## config.mk

```make
export PLATFORM = ihp-sg13g2
export DESIGN_NAME = io_type_out
export DESIGN_NICKNAME = d
export VERILOG_FILES = /design/src/rtl/io_type_out.sv
export SDC_FILE = /design/constraint.sdc
export NUM_CORES = 1
export LEC_CHECK = 0
export ABC_AREA = 1
export BUFFER_PORTS_ARGS = -buffer_cell sg13g2_buf_1
export CAP_MARGIN = 20
export CELL_PAD_IN_SITES_DETAIL_PLACEMENT = 0
export CELL_PAD_IN_SITES_GLOBAL_PLACEMENT = 1
export CORE_MARGIN = 20
export CORE_UTILIZATION = 35
export DETAILED_ROUTE_END_ITERATION = 7
export GPL_ROUTABILITY_DRIVEN = 0
export HOLD_SLACK_MARGIN = 0.02
export PLACE_DENSITY_LB_ADDON = 0.1
export SLEW_MARGIN = 20
export SYNTH_ARGS = -nofsm -noshare
export SYNTH_HDL_FRONTEND = slang
export SYNTH_SLANG_ARGS = --single-unit
```

## constraint.sdc

```tcl
create_clock -name CLOCK -period 1.1 [get_ports CLOCK]
set_clock_uncertainty 0.05 [all_clocks]
set_input_delay 0.11 -clock CLOCK [delete_from_list [all_inputs] [get_ports CLOCK]]
set_output_delay 0.11 -clock CLOCK [all_outputs]
set_load 0.02 [all_outputs]
```

## src/rtl/io_type_out.sv

```systemverilog
// Slow-output typewriter stage: turns OF character-class decodes into a paced
// character handshake. Optional odd parity on TW_CODE when G15_TYPE_PARITY_EN is defined.
module io_type_out #(
  parameter int HOLD_CYCLES = 16
) (
  input  logic       CLOCK,
  input  logic       rst_n,
  input  logic       TF,
  input  logic       SLOW_OUT,
  input  logic       OG,
  input  logic       OF1,
  input  logic       DIGIT_OF,
  input  logic       SIGN_OF,
  input  logic       CR_TAB_OF,
  input  logic       WAIT_OF,
  input  logic [3:0] OB_DIGIT,
  input  logic       SIGN_NEG,
  input  logic       READY,
  input  logic       TW_READY,
  output logic [5:0] TW_CODE,
  output logic       TW_VALID,
  output logic       TW_PAR,
  output logic       TYPE_FB,
  output logic       TW_BUSY,
  output logic       TW_OVERRUN
);

  localparam logic [2:0] S_IDLE = 3'd0;
  localparam logic [2:0] S_LOAD = 3'd1;
  localparam logic [2:0] S_SEND = 3'd2;
  localparam logic [2:0] S_HOLD = 3'd3;
  localparam logic [2:0] S_DONE = 3'd4;

  localparam logic [1:0] C_DIGIT = 2'd0;
  localparam logic [1:0] C_SIGN  = 2'd1;
  localparam logic [1:0] C_CRTAB = 2'd2;
  localparam logic [1:0] C_WAIT  = 2'd3;

  localparam logic [7:0] HOLD_LD = 8'(HOLD_CYCLES - 1);
  // WAIT skips the SEND handshake; one extra pacing cycle keeps its TYPE_FB
  // aligned with a character accepted on its first SEND cycle.
  localparam logic [7:0] WAIT_LD = 8'(HOLD_CYCLES);

  logic [2:0] state_q, state_d;
  logic [7:0] cnt_q, cnt_d;
  logic [5:0] code_q, code_d;
  logic [1:0] cls_q, cls_d;
  logic [3:0] dig_q, dig_d;
  logic       neg_q, neg_d;
  logic       of1_q, of1_d;
  logic       ovr_q, ovr_d;
  logic       req;
  logic [1:0] cls_sel;

  assign req = TF & SLOW_OUT & OG & (DIGIT_OF | SIGN_OF | CR_TAB_OF | WAIT_OF);

  always_comb begin
    cls_sel = C_DIGIT;
    if (WAIT_OF)        cls_sel = C_WAIT;
    else if (CR_TAB_OF) cls_sel = C_CRTAB;
    else if (SIGN_OF)   cls_sel = C_SIGN;
  end

  always_comb begin
    state_d = state_q;
    cnt_d   = cnt_q;
    code_d  = code_q;
    cls_d   = cls_q;
    dig_d   = dig_q;
    neg_d   = neg_q;
    of1_d   = of1_q;
    ovr_d   = ovr_q;
    case (state_q)
      S_IDLE: begin
        if (req) begin
          cls_d   = cls_sel;
          dig_d   = OB_DIGIT;
          neg_d   = SIGN_NEG;
          of1_d   = OF1;
          state_d = S_LOAD;
        end
      end
      S_LOAD: begin
        case (cls_q)
          C_DIGIT: code_d = {2'b00, dig_q};
          C_SIGN:  code_d = neg_q ? 6'h2D : 6'h20;
          C_CRTAB: code_d = of1_q ? 6'h0D : 6'h09;
          default: code_d = code_q;
        endcase
        if (cls_q == C_WAIT) begin
          state_d = S_HOLD;
          cnt_d   = WAIT_LD;
        end else begin
          state_d = S_SEND;
        end
      end
      S_SEND: begin
        if (TW_READY) begin
          state_d = S_HOLD;
          cnt_d   = HOLD_LD;
        end
      end
      S_HOLD: begin
        if (cnt_q == 8'd0) state_d = S_DONE;
        else               cnt_d   = cnt_q - 8'd1;
      end
      S_DONE:  state_d = S_IDLE;
      default: state_d = S_IDLE;
    endcase
    if (req && state_q != S_IDLE) ovr_d = 1'b1;
    // Cancel wins over everything, including a request in the same cycle.
    if (READY) begin
      state_d = S_IDLE;
      cnt_d   = 8'd0;
      code_d  = code_q;
      cls_d   = cls_q;
      dig_d   = dig_q;
      neg_d   = neg_q;
      of1_d   = of1_q;
      ovr_d   = 1'b0;
    end
  end

  always_ff @(posedge CLOCK or negedge rst_n) begin
    if (!rst_n) begin
      state_q <= S_IDLE;
      cnt_q   <= 8'd0;
      code_q  <= 6'h00;
      cls_q   <= C_DIGIT;
      dig_q   <= 4'h0;
      neg_q   <= 1'b0;
      of1_q   <= 1'b0;
      ovr_q   <= 1'b0;
    end else begin
      state_q <= state_d;
      cnt_q   <= cnt_d;
      code_q  <= code_d;
      cls_q   <= cls_d;
      dig_q   <= dig_d;
      neg_q   <= neg_d;
      of1_q   <= of1_d;
      ovr_q   <= ovr_d;
    end
  end

`ifdef G15_TYPE_PARITY_EN
  logic par_q;
  always_ff @(posedge CLOCK or negedge rst_n) begin
    if (!rst_n) par_q <= 1'b0;
    else        par_q <= ~^code_d;
  end
  assign TW_PAR = par_q;
`else
  assign TW_PAR = 1'b0;
`endif

  assign TW_CODE    = code_q;
  assign TW_VALID   = (state_q == S_SEND);
  assign TYPE_FB    = (state_q == S_DONE) & ~READY;
  assign TW_BUSY    = (state_q != S_IDLE);
  assign TW_OVERRUN = ovr_q;

endmodule

```

Yosys cells after proc, flatten, opt, wreduce, memory -nomap -nowiden
Cells that the tools add are included.

Register bits: 26. Input port bits: 17. Output and inout port bits: 11. Logic and storage cells: 60.

Add/sub/neg operators: 1. Eq/ne operators: 12. Muxes and demuxes: 19. Bitwise operators: 8. Reduce and logical (&&, ||, !) cells: 12.

Operators by type and width (number): 8-bit 2-to-1 mux (4); 8-bit one-hot mux with 3 select lines (1); 6-bit one-hot mux with 3 select lines (1); 3-bit 2-to-1 mux (5); 3-bit != test (second input constant) (5); 3-bit one-hot mux with 4 select lines (1); 3-bit AND reduction (3); 8-bit zero test (1); 8-bit by 1-bit subtractor with 8-bit output (second input constant) (1); 3-bit by 2-bit == test with 1-bit output (second input constant) (2); 3-bit nonzero test (2); 1-bit AND (4); 2-bit == test (second input constant) (2); 1-bit 2-to-1 mux (4); 2-bit 2-to-1 mux (2); 4-bit 2-to-1 mux (1); 4-bit AND reduction (1); 4-bit nonzero test (1); 3-bit by 1-bit == test with 1-bit output (second input constant) (1); 3-bit == test (second input constant) (1); 3-bit zero test (1); 1-bit bitwise OR (3); 2-bit by 1-bit == test with 1-bit output (second input constant) (1); 2-bit zero test (1); 3 further kinds (3).

Longest topological paths before layout
Gate-level depths: netlist (run 1).

Depth in word-level cells: 7. Depth in mapped cells: 8. Mapped depth without buffers: 8.

Worst setup path before layout (run 1)
Ideal clock, no wire load.

Kind: reg2reg. Start: register cnt_q[0]. End: register cnt_q[0]. Library setup time: 0.119 ns. Arrival: 0.904 ns. Slack: 0.027 ns. Cell stages (with the launch flop): 9. Buffers on the path: 1. Period minus slack after synthesis: 1.073 ns. Cell sequence: dfrbpq_1 > nor2_2 > nand3_1 > nor3_2 > nand4_1 > buf_4 > nand2_2 > nand2_1 > nand2_1.

Longest elaborated chain between the ends: 4. Elaborated cells between the ends (all ways): 7.

RTL lines: from (decl) (line 45) `logic [7:0] cnt_q, cnt_d;`; from (signal assigned) (line 136) `cnt_q <= cnt_d;`; 8-bit by 1-bit subtractor with 8-bit output (line 105) `else cnt_d = cnt_q - 8'd1;`; 8-bit 2-to-1 mux (line 104) `if (cnt_q == 8'd0) state_d = S_DONE;`; 8-bit one-hot mux with 3 select lines (line 73) `case (state_q)`; 8-bit 2-to-1 mux (line 112) `if (READY) begin`.

Parallel ways exist; a longest one is shown, timed or not. The select of a mux whose other input is x is not followed. A chain may end at the register's enable or synchronous reset.

Worst setup path in the final report (run 1)
Start: register cnt_q[1]. End: register state_q[2].

Longest elaborated chain between the ends: 3.

RTL lines: 8-bit zero test (line 104); 3-bit != test (no source line); 3-bit AND reduction (no source line); to (signal assigned) (line 135) `state_q <= state_d;`; to (decl) (line 44) `logic [2:0] state_q, state_d;`.

No other way between the ends.

==> flow_summary.yaml, run 1 <==
final_layout:
  final_common_cell: "buf_1"
  num_antenna_cells: 0
  num-nets-final: 230
  drive_gt1_frac: 0.1168
  layout_common_cells: "44 x buf_1, 28 x nand2_1, 25 x inv_1, 23 x dfrbpq_1, 18 x nor2_1"
  nFillCells: 424
  syn_to_final_growth_pct: 19.50
timing:
  worst_slack_ps: 35.98
  worst_pin_slew_ps: 223.5
  rsz0062_at_grt: "true"
  slew_viol_final: 0
  fmax_mhz: 939.8
  relSlewSlack: 0.9109
  period_needed_ps: 1064
  setup_violations: 0
  fin_tns_setup_ps: 0
  drv_fanout: 0
  hold_viol_final: 0
  min_period_over_period: 0.9673
grt:
  grt_use_metal4: 0
  grt_first_pass_wirelength_um: 7106
  grt_overflow: 0
  grt_use_metal3: 0.06757
  top_usage_layer: "Metal2"
  grt_max_degree: 9
  track_usage: 0.04383
  grt_antenna_before_repair: 0
  grtUsagemetal2: 0.1133
  grt_pass1_vias: 1194
worst_setup_path:
  max_stage_delay_ps: 190
  path_depth: 7
  cp_max_fo: 6
  path_cells: "nor2_2, nand3_1, nor3_2, nand4_1, buf_2, buf_1, inv_1"
  cpLargestDelayFamily: "simple AND/OR/NAND/NOR gates"
  rrSetupSlack_ps: 40
  r2r_cells: 7
  end_kind: "flip-flop"
  crit_buf_inv: 3
  slowest_stage: "dfrbpq_1"
  arrival_ps: 1100
  worst-setup-path-type: "flip-flop to flip-flop"
  crit_path_start_kind: "flip-flop"
  cp.required_ps: 1140
power:
  ir_drop_mv: 5.521
  powerDensity_nw_per_um2: 1171
  leakagePower_uw: 0.2380
drt:
  vias_per_cell: 5.196
  firstDrtPassIters: 4
  drt-total-wl_um: 4333
  dr_total_vias: 1112
  wl_per_cell_um: 20.25
  drc_errors: 0
  drt-initial-drc-count: 41
  ant_nets: 0
clock_network:
  clock-root-buffer: "buf_4"
  path_clk_slew_ps: 50
  cts_num_sinks: 25
  cts_tree: "built"
  hold_buffers: 0
  cts_buffer_depth: 2
  numCtsBuffers: 5
  h-tree-depth: 2
  worstSkewPairLatency_ps: 190
floorplanning:
  initial_core_util: 0.3642
  die_height_um: 122.3
  die_x_um: 122.3
  core_area_sq_um: 6516
  num_tap_cells: 0
  io-pin-count: 28
  row_count: 21
  dieArea_sq_um: 14970
synth:
  ys_types: 24
  ys_seq_elements: 25
  yosys_warnings: 1
  ys_seq_area_frac: 0.5161
  synth_area_per_cell_sq_um: 14.83
  syn_area_sq_um: 2373
  synth_cells: 160
placed_design:
  io_buffers: 25
  hpwlAfterDp_um: 3522
  post-place-ws_ps: 33.93
job:
  max_cap_viol_count: 0
worst_hold_path:
  min_delay_path_depth: 3
  hp-class: "primary input to flip-flop"
run_status:
  outcome: "finished clean"
logic make-up after synthesis:
| family | Yosys count | synth area share |
|---|---|---|
| other | 1 | 0.003058 |
| XOR/XNOR | 2 | 0.01223 |
| buffers and inverters | 27 | 0.06804 |
| flip-flops | 25 | 0.5161 |
| AND/OR/NAND/NOR | 78 | 0.2752 |
| multiplexers | 5 | 0.03823 |
| AO/OA/AOI/OAI | 22 | 0.08713 |
state kept, by name, indices dropped and copies added, names as in the netlist:
| register | flops |
|---|---|
| cnt_q | 8 |
| neg_q | 1 |
| state_q | 3 |
| dig_q | 4 |
| of1_q | 1 |
| TW_OVERRUN | 1 |
| cls_q | 2 |
| TW_CODE | 5 |
layout make-up:
| cell class | count | area [sq um] | area share |
|---|---|---|---|
| Inverter | 23 | 127.0 | 0.04479 |
| Tie cell | 2 | 14.52 | 0.005118 |
| Clock buffer | 5 | 72.58 | 0.02559 |
| Timing Repair Buffer | 49 | 375.6 | 0.1324 |
| Clock inverter | 3 | 16.33 | 0.005758 |
| Sequential cell | 25 | 1228 | 0.4331 |
| Multi-Input combinational cell | 107 | 1002 | 0.3532 |
where the power goes:
group	total [uW]	internal (uW)	switching, uW
clock network	379	176	203
registers	1820	1690	127
logic	1120	468	655
final timing paths:
kind                            startpoint          to
worst min-delay path                   OF1       of1_q
worst max register to register    cnt_q[1]  state_q[2]
worst min register to register  TW_OVERRUN  TW_OVERRUN
worst max-delay path              cnt_q[1]  state_q[2]
max in group asynchronous            rst_n  TW_CODE[5]
min in group asynchronous            rst_n    cnt_q[3]
Yosys cell counts:
cell | instances | area [sq um]
xor2_1 | 1 | 14.52
a21oi_1 | 15 | 136.1
nor2_2 | 2 | 21.77
nand2_1 | 33 | 239.5
xnor2_1 | 1 | 14.52
o21ai_1 | 4 | 36.29
a21o_1 | 1 | 12.70
nand2b_1 | 1 | 9.072
nand4_1 | 1 | 10.89
buf_4 | 1 | 14.52
mux2_1 | 5 | 90.72
and3_1 | 2 | 25.40
a22oi_1 | 2 | 21.70
inv_1 | 23 | 125.2
nor2_1 | 19 | 137.9
nor3_2 | 3 | 48.99
dfrbpq_1 | 25 | 1225
nand2_2 | 1 | 10.89
buf_1 | 3 | 21.77
nor3_1 | 4 | 36.29
tielo | 1 | 7.258
nand3_1 | 9 | 81.65
nor2b_1 | 2 | 18.14
nand3b_1 | 1 | 12.70
repair_timing:
item	4_1_cts	5_1_grt
setup endpoints to repair	0	20
endpoints found under the hold margin	0	0
setup buffers	0	4
resized for setup	0	11
through the flow:
step	cell area, sq um	total power [uW]	instances	hold slack (ps)	util
6_report	2836	3319	214	47.80	0.4353
5_1_grt	2836	3547	214	46.23	0.4353
4_1_cts	2776	3307	210	42.72	0.4261
3_5_place_dp	2687	2921	202	226.2	0.4124
3_3_place_gp	2687	2908	202	223.8	0.4124
2_1_floorplan	2380	2520	161	115.9	-
metal layers:
metal / routed length, um / part of all wire
Metal2: 2480 / 0.57
Metal3: 1807 / 0.42
Metal4: 44 / 0.010
Metal5: 0 / 0
tightest hold or removal path, delay by kind of cell:
family,cells,cell delay (ps)
buf+inv,1,50
compound gates,1,40
simple gates,1,60
No activity file was read; power rests on OpenSTA's default activity.
==> inputs of run 2 (changes only) <==
--- a/config.mk
+++ b/config.mk
@@ -5,7 +5,6 @@
 export SDC_FILE = /design/constraint.sdc
 export NUM_CORES = 1
 export LEC_CHECK = 0
-export ABC_AREA = 1
 export BUFFER_PORTS_ARGS = -buffer_cell sg13g2_buf_1
 export CAP_MARGIN = 20
 export CELL_PAD_IN_SITES_DETAIL_PLACEMENT = 0
==> flow_summary.yaml, run 2 <==
run_status:
  outcome: "finished clean"
timing:
  drv_fanout: 0
  fin_tns_setup_ps: 0
  hold_viol_final: 0
  fmax_mhz: 945.0
  worst_pin_slew_ps: 221.1
  holdWs_ps: 52.95
  min_period_over_period: 0.9620
  relSlewSlack: 0.9118
  rsz0062_at_grt: "true"
  period_needed_ps: 1058
  worst_slack_ps: 41.82
  slew_viol_final: 0
  setup_violations: 0
drt:
  drt-initial-drc-count: 36
  routed-wl-metal4_um: 15
  firstDrtPassIters: 2
  drt-total-wl_um: 4653
  wl_metal2_um: 2271
  ant_nets: 0
  vias_per_cell: 5.734
  wl_metal3_um: 2366
  wl_per_cell_um: 21.74
  dr_total_vias: 1227
  drc_errors: 0
synth:
  ys_top_cells_by_count: "25 x dfrbpq_1, 22 x o21ai_1, 13 x inv_1"
  synth_top_cell_area_share: 0.4945
  ys_seq_elements: 25
  yosys.area.top_type: "dfrbpq_1"
  synth_area_per_cell_sq_um: 16.96
  synth_cells: 146
  ys_seq_area_frac: 0.4945
  yosys_warnings: 1
  syn_area_sq_um: 2477
  ys_types: 30
  dominantRegCellSynth: "dfrbpq_1"
  synthTopCellsByArea: "dfrbpq_1 49%, o21ai_1 8.1%, mux2_1 6.6%, nor2_1 3.2%, inv_1 2.9%"
  yosysMostFrequentCell: "dfrbpq_1"
power:
  leakagePower_uw: 0.2341
  powerDensity_nw_per_um2: 819.7
  ir_drop_mv: 8.998
clock_network:
  numCtsBuffers: 5
  h-tree-depth: 2
  cts_buffer_depth: 2
  cts_tree: "built"
  cts_num_sinks: 25
  worstSkewPairLatency_ps: 190
  clock-root-buffer: "buf_4"
  path_clk_slew_ps: 50
placed_design:
  post-place-ws_ps: 15.26
  hpwlAfterDp_um: 3788
  place_inst: 199
  io_buffers: 25
worst_setup_path:
  end_kind: "flip-flop"
  cp_max_fo: 3
  r2r-end: "state_q[0]"
  crit_path_start_kind: "flip-flop"
  r2r_cells: 6
  worst-setup-path-type: "flip-flop to flip-flop"
  cp.required_ps: 1140
  r2r-start: "cnt_q[2]"
  rrSetupSlack_ps: 40
  arrival_ps: 1100
floorplanning:
  io-pin-count: 28
  row_count: 21
  die_x_um: 124.1
  initial_core_util: 0.3736
  dieArea_sq_um: 15410
  num_tap_cells: 0
  die_height_um: 124.1
  core_area_sq_um: 6630
grt:
  grt_overflow: 0
  grt_antenna_before_repair: 0
  track_usage: 0.04318
  grt_max_degree: 9
  grt_pass1_vias: 1279
  grt_first_pass_wirelength_um: 7603
worst_hold_path:
  min_to: "dig_q[0]"
  worstHoldStart: "OB_DIGIT[0]"
  hp-class: "primary input to flip-flop"
  min_delay_path_depth: 2
final_layout:
  largest_reg_flops: 8
  nFillCells: 431
  drive_gt1_frac: 0.1168
  fin_cells: 214
  syn_to_final_growth_pct: 21.98
  final_common_cell: "buf_1"
  num-nets-final: 230
  layout_common_cells: "57 x buf_1, 23 x dfrbpq_1, 22 x o21ai_1, 16 x inv_1, 10 x nor2_1"
  regMostFlops: "cnt_q"
  num_antenna_cells: 0
job:
  max_cap_viol_count: 0
[run 2: changes by cell type after synthesis, moves of 3 or more]
cell / before / now
a21oi_1: 15 / 5
nor3_2: 3 / 0
nand2_1: 33 / 7
inv_1: 23 / 13
nor4_2: 0 / 3
a221oi_1: 0 / 4
nor2_1: 19 / 11
or2_1: 0 / 4
nand3_1: 9 / 3
mux2_1: 5 / 9
o21ai_1: 4 / 22
[run 2: layout make-up]
| type | instances | area, sq um | share of cell area |
|---|---|---|---|
| inverters | 13 | 70.76 | 0.02342 |
| clock inverters | 3 | 16.33 | 0.005405 |
| clock buffers | 5 | 72.58 | 0.02402 |
| repair buffers | 66 | 547.9 | 0.1814 |
| tie cells | 2 | 14.52 | 0.004805 |
| multi-input cells | 100 | 1070 | 0.3544 |
| flip-flops and latches | 25 | 1228 | 0.4066 |
[run 2: layer usage]
| layer | vias to the layer above | track usage | part of all wire |
|---|---|---|---|
| Metal1 | 664 | - | - |
| Metal2 | 559 | 0.09861 | 0.49 |
| Metal3 | 4 | 0.07654 | 0.51 |
| Metal4 | 0 | 0 | 0.0032 |
| Metal5 | - | 0 | 0 |
[run 2: worst max-delay path: stages (launching register included)]
cell and delay (ps):
dfrbpq_1 180, or4_1 240, buf_4 100, nor4_2 100, and2_1 130, nor4_1 50, a21o_1 110
[run 2: worst max path at each step]
stage / start / to / slack, ps / cells after the start
final: cnt_q[2] / state_q[0] / 40 / 6
after global routing: state_q[0] / cnt_q[3] / -30 / 6
after CTS: state_q[1] / cnt_q[2] / 10 / 6
after detailed placement: CR_TAB_OF / dig_q[2] / 20 / 6
after global placement: SIGN_OF / dig_q[1] / 20 / 6
after floorplan: state_q[1] / cnt_q[2] / 5 / 6
[run 2: logic make-up (layout without fill, tap and decap cells)]
group / Yosys count / in the layout / share of synthesized area
other: 1 / 2 / 0.002931
AO/OA/AOI/OAI: 37 / 37 / 0.1501
flip-flops: 25 / 25 / 0.4945
buffers and inverters: 20 / 87 / 0.07180
multiplexers: 9 / 9 / 0.06594
AND/OR/NAND/NOR: 54 / 54 / 0.2147
[run 2: where the power goes]
group          internal, uW  switching [uW]  total (uW)
Combinational           253             292         545
Clock                   176             201         377
Sequential             1480            75.8        1550
[run 2: repair_timing]
action                                  4_1_cts  5_1_grt
setup buffers                                 0        6
gates resized for setup                       0        6
endpoints found under the hold margin         1        0
endpoints found under the setup margin        0       16
hold buffers                                  1        0
[run 2: stage by stage]
stage | utilization | area [sq um] | total power (uW)
6_report | 0.4557 | 3021 | 2476
5_1_grt | 0.4557 | 3021 | 2602
4_1_cts | 0.4444 | 2947 | 2481
3_5_place_dp | 0.4286 | 2841 | 2103
3_3_place_gp | 0.4286 | 2841 | 2093
2_1_floorplan | - | 2484 | 1910
==> inputs of run 3 (changes only) <==
--- a/config.mk
+++ b/config.mk
@@ -11,6 +11,7 @@
 export CELL_PAD_IN_SITES_GLOBAL_PLACEMENT = 1
 export CORE_MARGIN = 20
 export CORE_UTILIZATION = 35
+export CTS_BUF_LIST = sg13g2_buf_2
 export DETAILED_ROUTE_END_ITERATION = 7
 export GPL_ROUTABILITY_DRIVEN = 0
 export HOLD_SLACK_MARGIN = 0.02
==> flow_summary.yaml, run 3 (synthesis gave the netlist of run 2 again) <==
worst_setup_path:
  arrival_ps: 1120
  worst-setup-path-type: "flip-flop to flip-flop"
  end_kind: "flip-flop"
  cp.required_ps: 1150
  crit_path_start_kind: "flip-flop"
  r2r_cells: 6
  cp_max_fo: 3
final_layout:
  nFillCells: 426
  regMostFlops: "cnt_q"
  drive_gt1_frac: 0.1416
  postLayoutCellArea_sq_um: 3063
  num_antenna_cells: 0
  largest_reg_flops: 8
  final_common_cell: "buf_1"
  num-nets-final: 235
  layout_common_cells: "58 x buf_1, 22 x o21ai_1, 20 x dfrbpq_1, 16 x inv_1"
  fin_cells: 219
  syn_to_final_growth_pct: 23.66
  post-route-util: 0.4620
run_status:
  outcome: "finished clean"
floorplanning:
  dieArea_sq_um: 15410
  die_height_um: 124.1
  row_count: 21
  initial_core_util: 0.3736
  core_area_sq_um: 6630
  die_x_um: 124.1
  num_tap_cells: 0
  io-pin-count: 28
clock_network:
  worstSkewPairLatency_ps: 200
  path_clk_slew_ps: 80
  numCtsBuffers: 5
  cts_tree: "built"
  cts_num_sinks: 25
  cts_buffer_depth: 2
  h-tree-depth: 2
  clock-root-buffer: "buf_2"
grt:
  track_usage: 0.04331
  grt_overflow: 0
  grtUsagemetal2: 0.09800
  top_usage_layer: "Metal2"
  grt_use_metal3: 0.07745
  grt_pass1_vias: 1287
  grt_max_degree: 9
  grt_antenna_before_repair: 0
  grt_use_metal4: 0
  grt_first_pass_wirelength_um: 7596
drt:
  vias_per_cell: 5.680
  drc_errors: 0
  firstDrtPassIters: 4
  drt-initial-drc-count: 49
  drt-total-wl_um: 4674
  dr_total_vias: 1244
  ant_nets: 0
  wl_per_cell_um: 21.34
worst_hold_path:
  min_delay_path_depth: 2
  hp-class: "primary input to flip-flop"
timing:
  min_period_over_period: 0.9644
  worst_pin_slew_ps: 220.8
  drv_fanout: 0
  rsz0062_at_grt: "true"
  period_needed_ps: 1061
  hold_viol_final: 0
  relSlewSlack: 0.9119
  slew_viol_final: 0
  setup_violations: 0
  fmax_mhz: 942.6
job:
  max_cap_viol_count: 0
placed_design:
  place_inst: 199
  hpwlAfterDp_um: 3788
  post_dp_cell_area_sq_um: 2841
  io_buffers: 25
power:
  leakagePower_uw: 0.2330
  powerDensity_nw_per_um2: 780.8
  ir_drop_mv: 8.865
[run 3: cell count changes in the layout (fill, tap and decap cells not counted), moves of 2 or more]
cell           change
buf_4              -5
buf_2              +7
dfrbpq_1           -3
dfrbpq_2           +3
dlygate4sd3_1      +2
[run 3: path summary, 6_finish.rpt]
kind,from,end,slack [ps]
max,cnt_q[2],state_q[0],40
min reg2reg,TW_OVERRUN,TW_OVERRUN,250
min in group asynchronous,rst_n,dig_q[2],190
min,OB_DIGIT[3],dig_q[3],50
max reg2reg,cnt_q[2],state_q[0],40
max in group asynchronous,rst_n,TW_CODE[0],550
[run 3: per-stage QoR]
| step | power, uW | TNS (ps) | setup WS, ps | hold WS (ps) |
|---|---|---|---|---|
| 6_report | 2391 | 0 | 39.12 | 46.87 |
| 5_1_grt | 2516 | -64.88 | -28.78 | 27.24 |
| 2_1_floorplan | 1910 | 0 | 5.004 | 115.9 |
| 4_1_cts | 2388 | 0 | 14.02 | 27.90 |
| 3_3_place_gp | 2093 | 0 | 17.69 | 214.2 |
| 3_5_place_dp | 2103 | 0 | 15.26 | 220.1 |
[run 3: where the power goes]
part,switching (uW),total (uW),internal (uW)
registers,78.6,1550,1470
logic,293,554,261
clock network,188,288,99.7
[run 3: layout make-up]
class	count	area, sq um	area share
timing repair buffer	71	606.0	0.1979
clock buffer	5	45.36	0.01481
inverter	13	70.76	0.02310
tie	2	14.52	0.004739
sequential	25	1234	0.4028
multi-input combinational	100	1076	0.3513
clock inverter	3	16.33	0.005332
[run 3: worst max-delay path, stage by stage (launching register included)]
cell and delay, ps:
dfrbpq_1 190, or4_1 240, buf_4 100, nor4_2 100
and2_1 130, nor4_1 50, a21o_1 110
[run 3: layer usage]
layer | share of wire | wire length, um
Metal4 | 0.011 | 52
Metal5 | 0 | 0
Metal2 | 0.48 | 2262
Metal3 | 0.50 | 2359
[run 3: repair_timing]
| item | in CTS | in global routing |
|---|---|---|
| hold buffers | 1 | 2 |
| hold endpoints to repair | 1 | 2 |
| pin swaps | 1 | 7 |
| setup buffers | 1 | 8 |
| endpoints found under the setup margin | 1 | 19 |
| gates resized for setup | 0 | 12 |
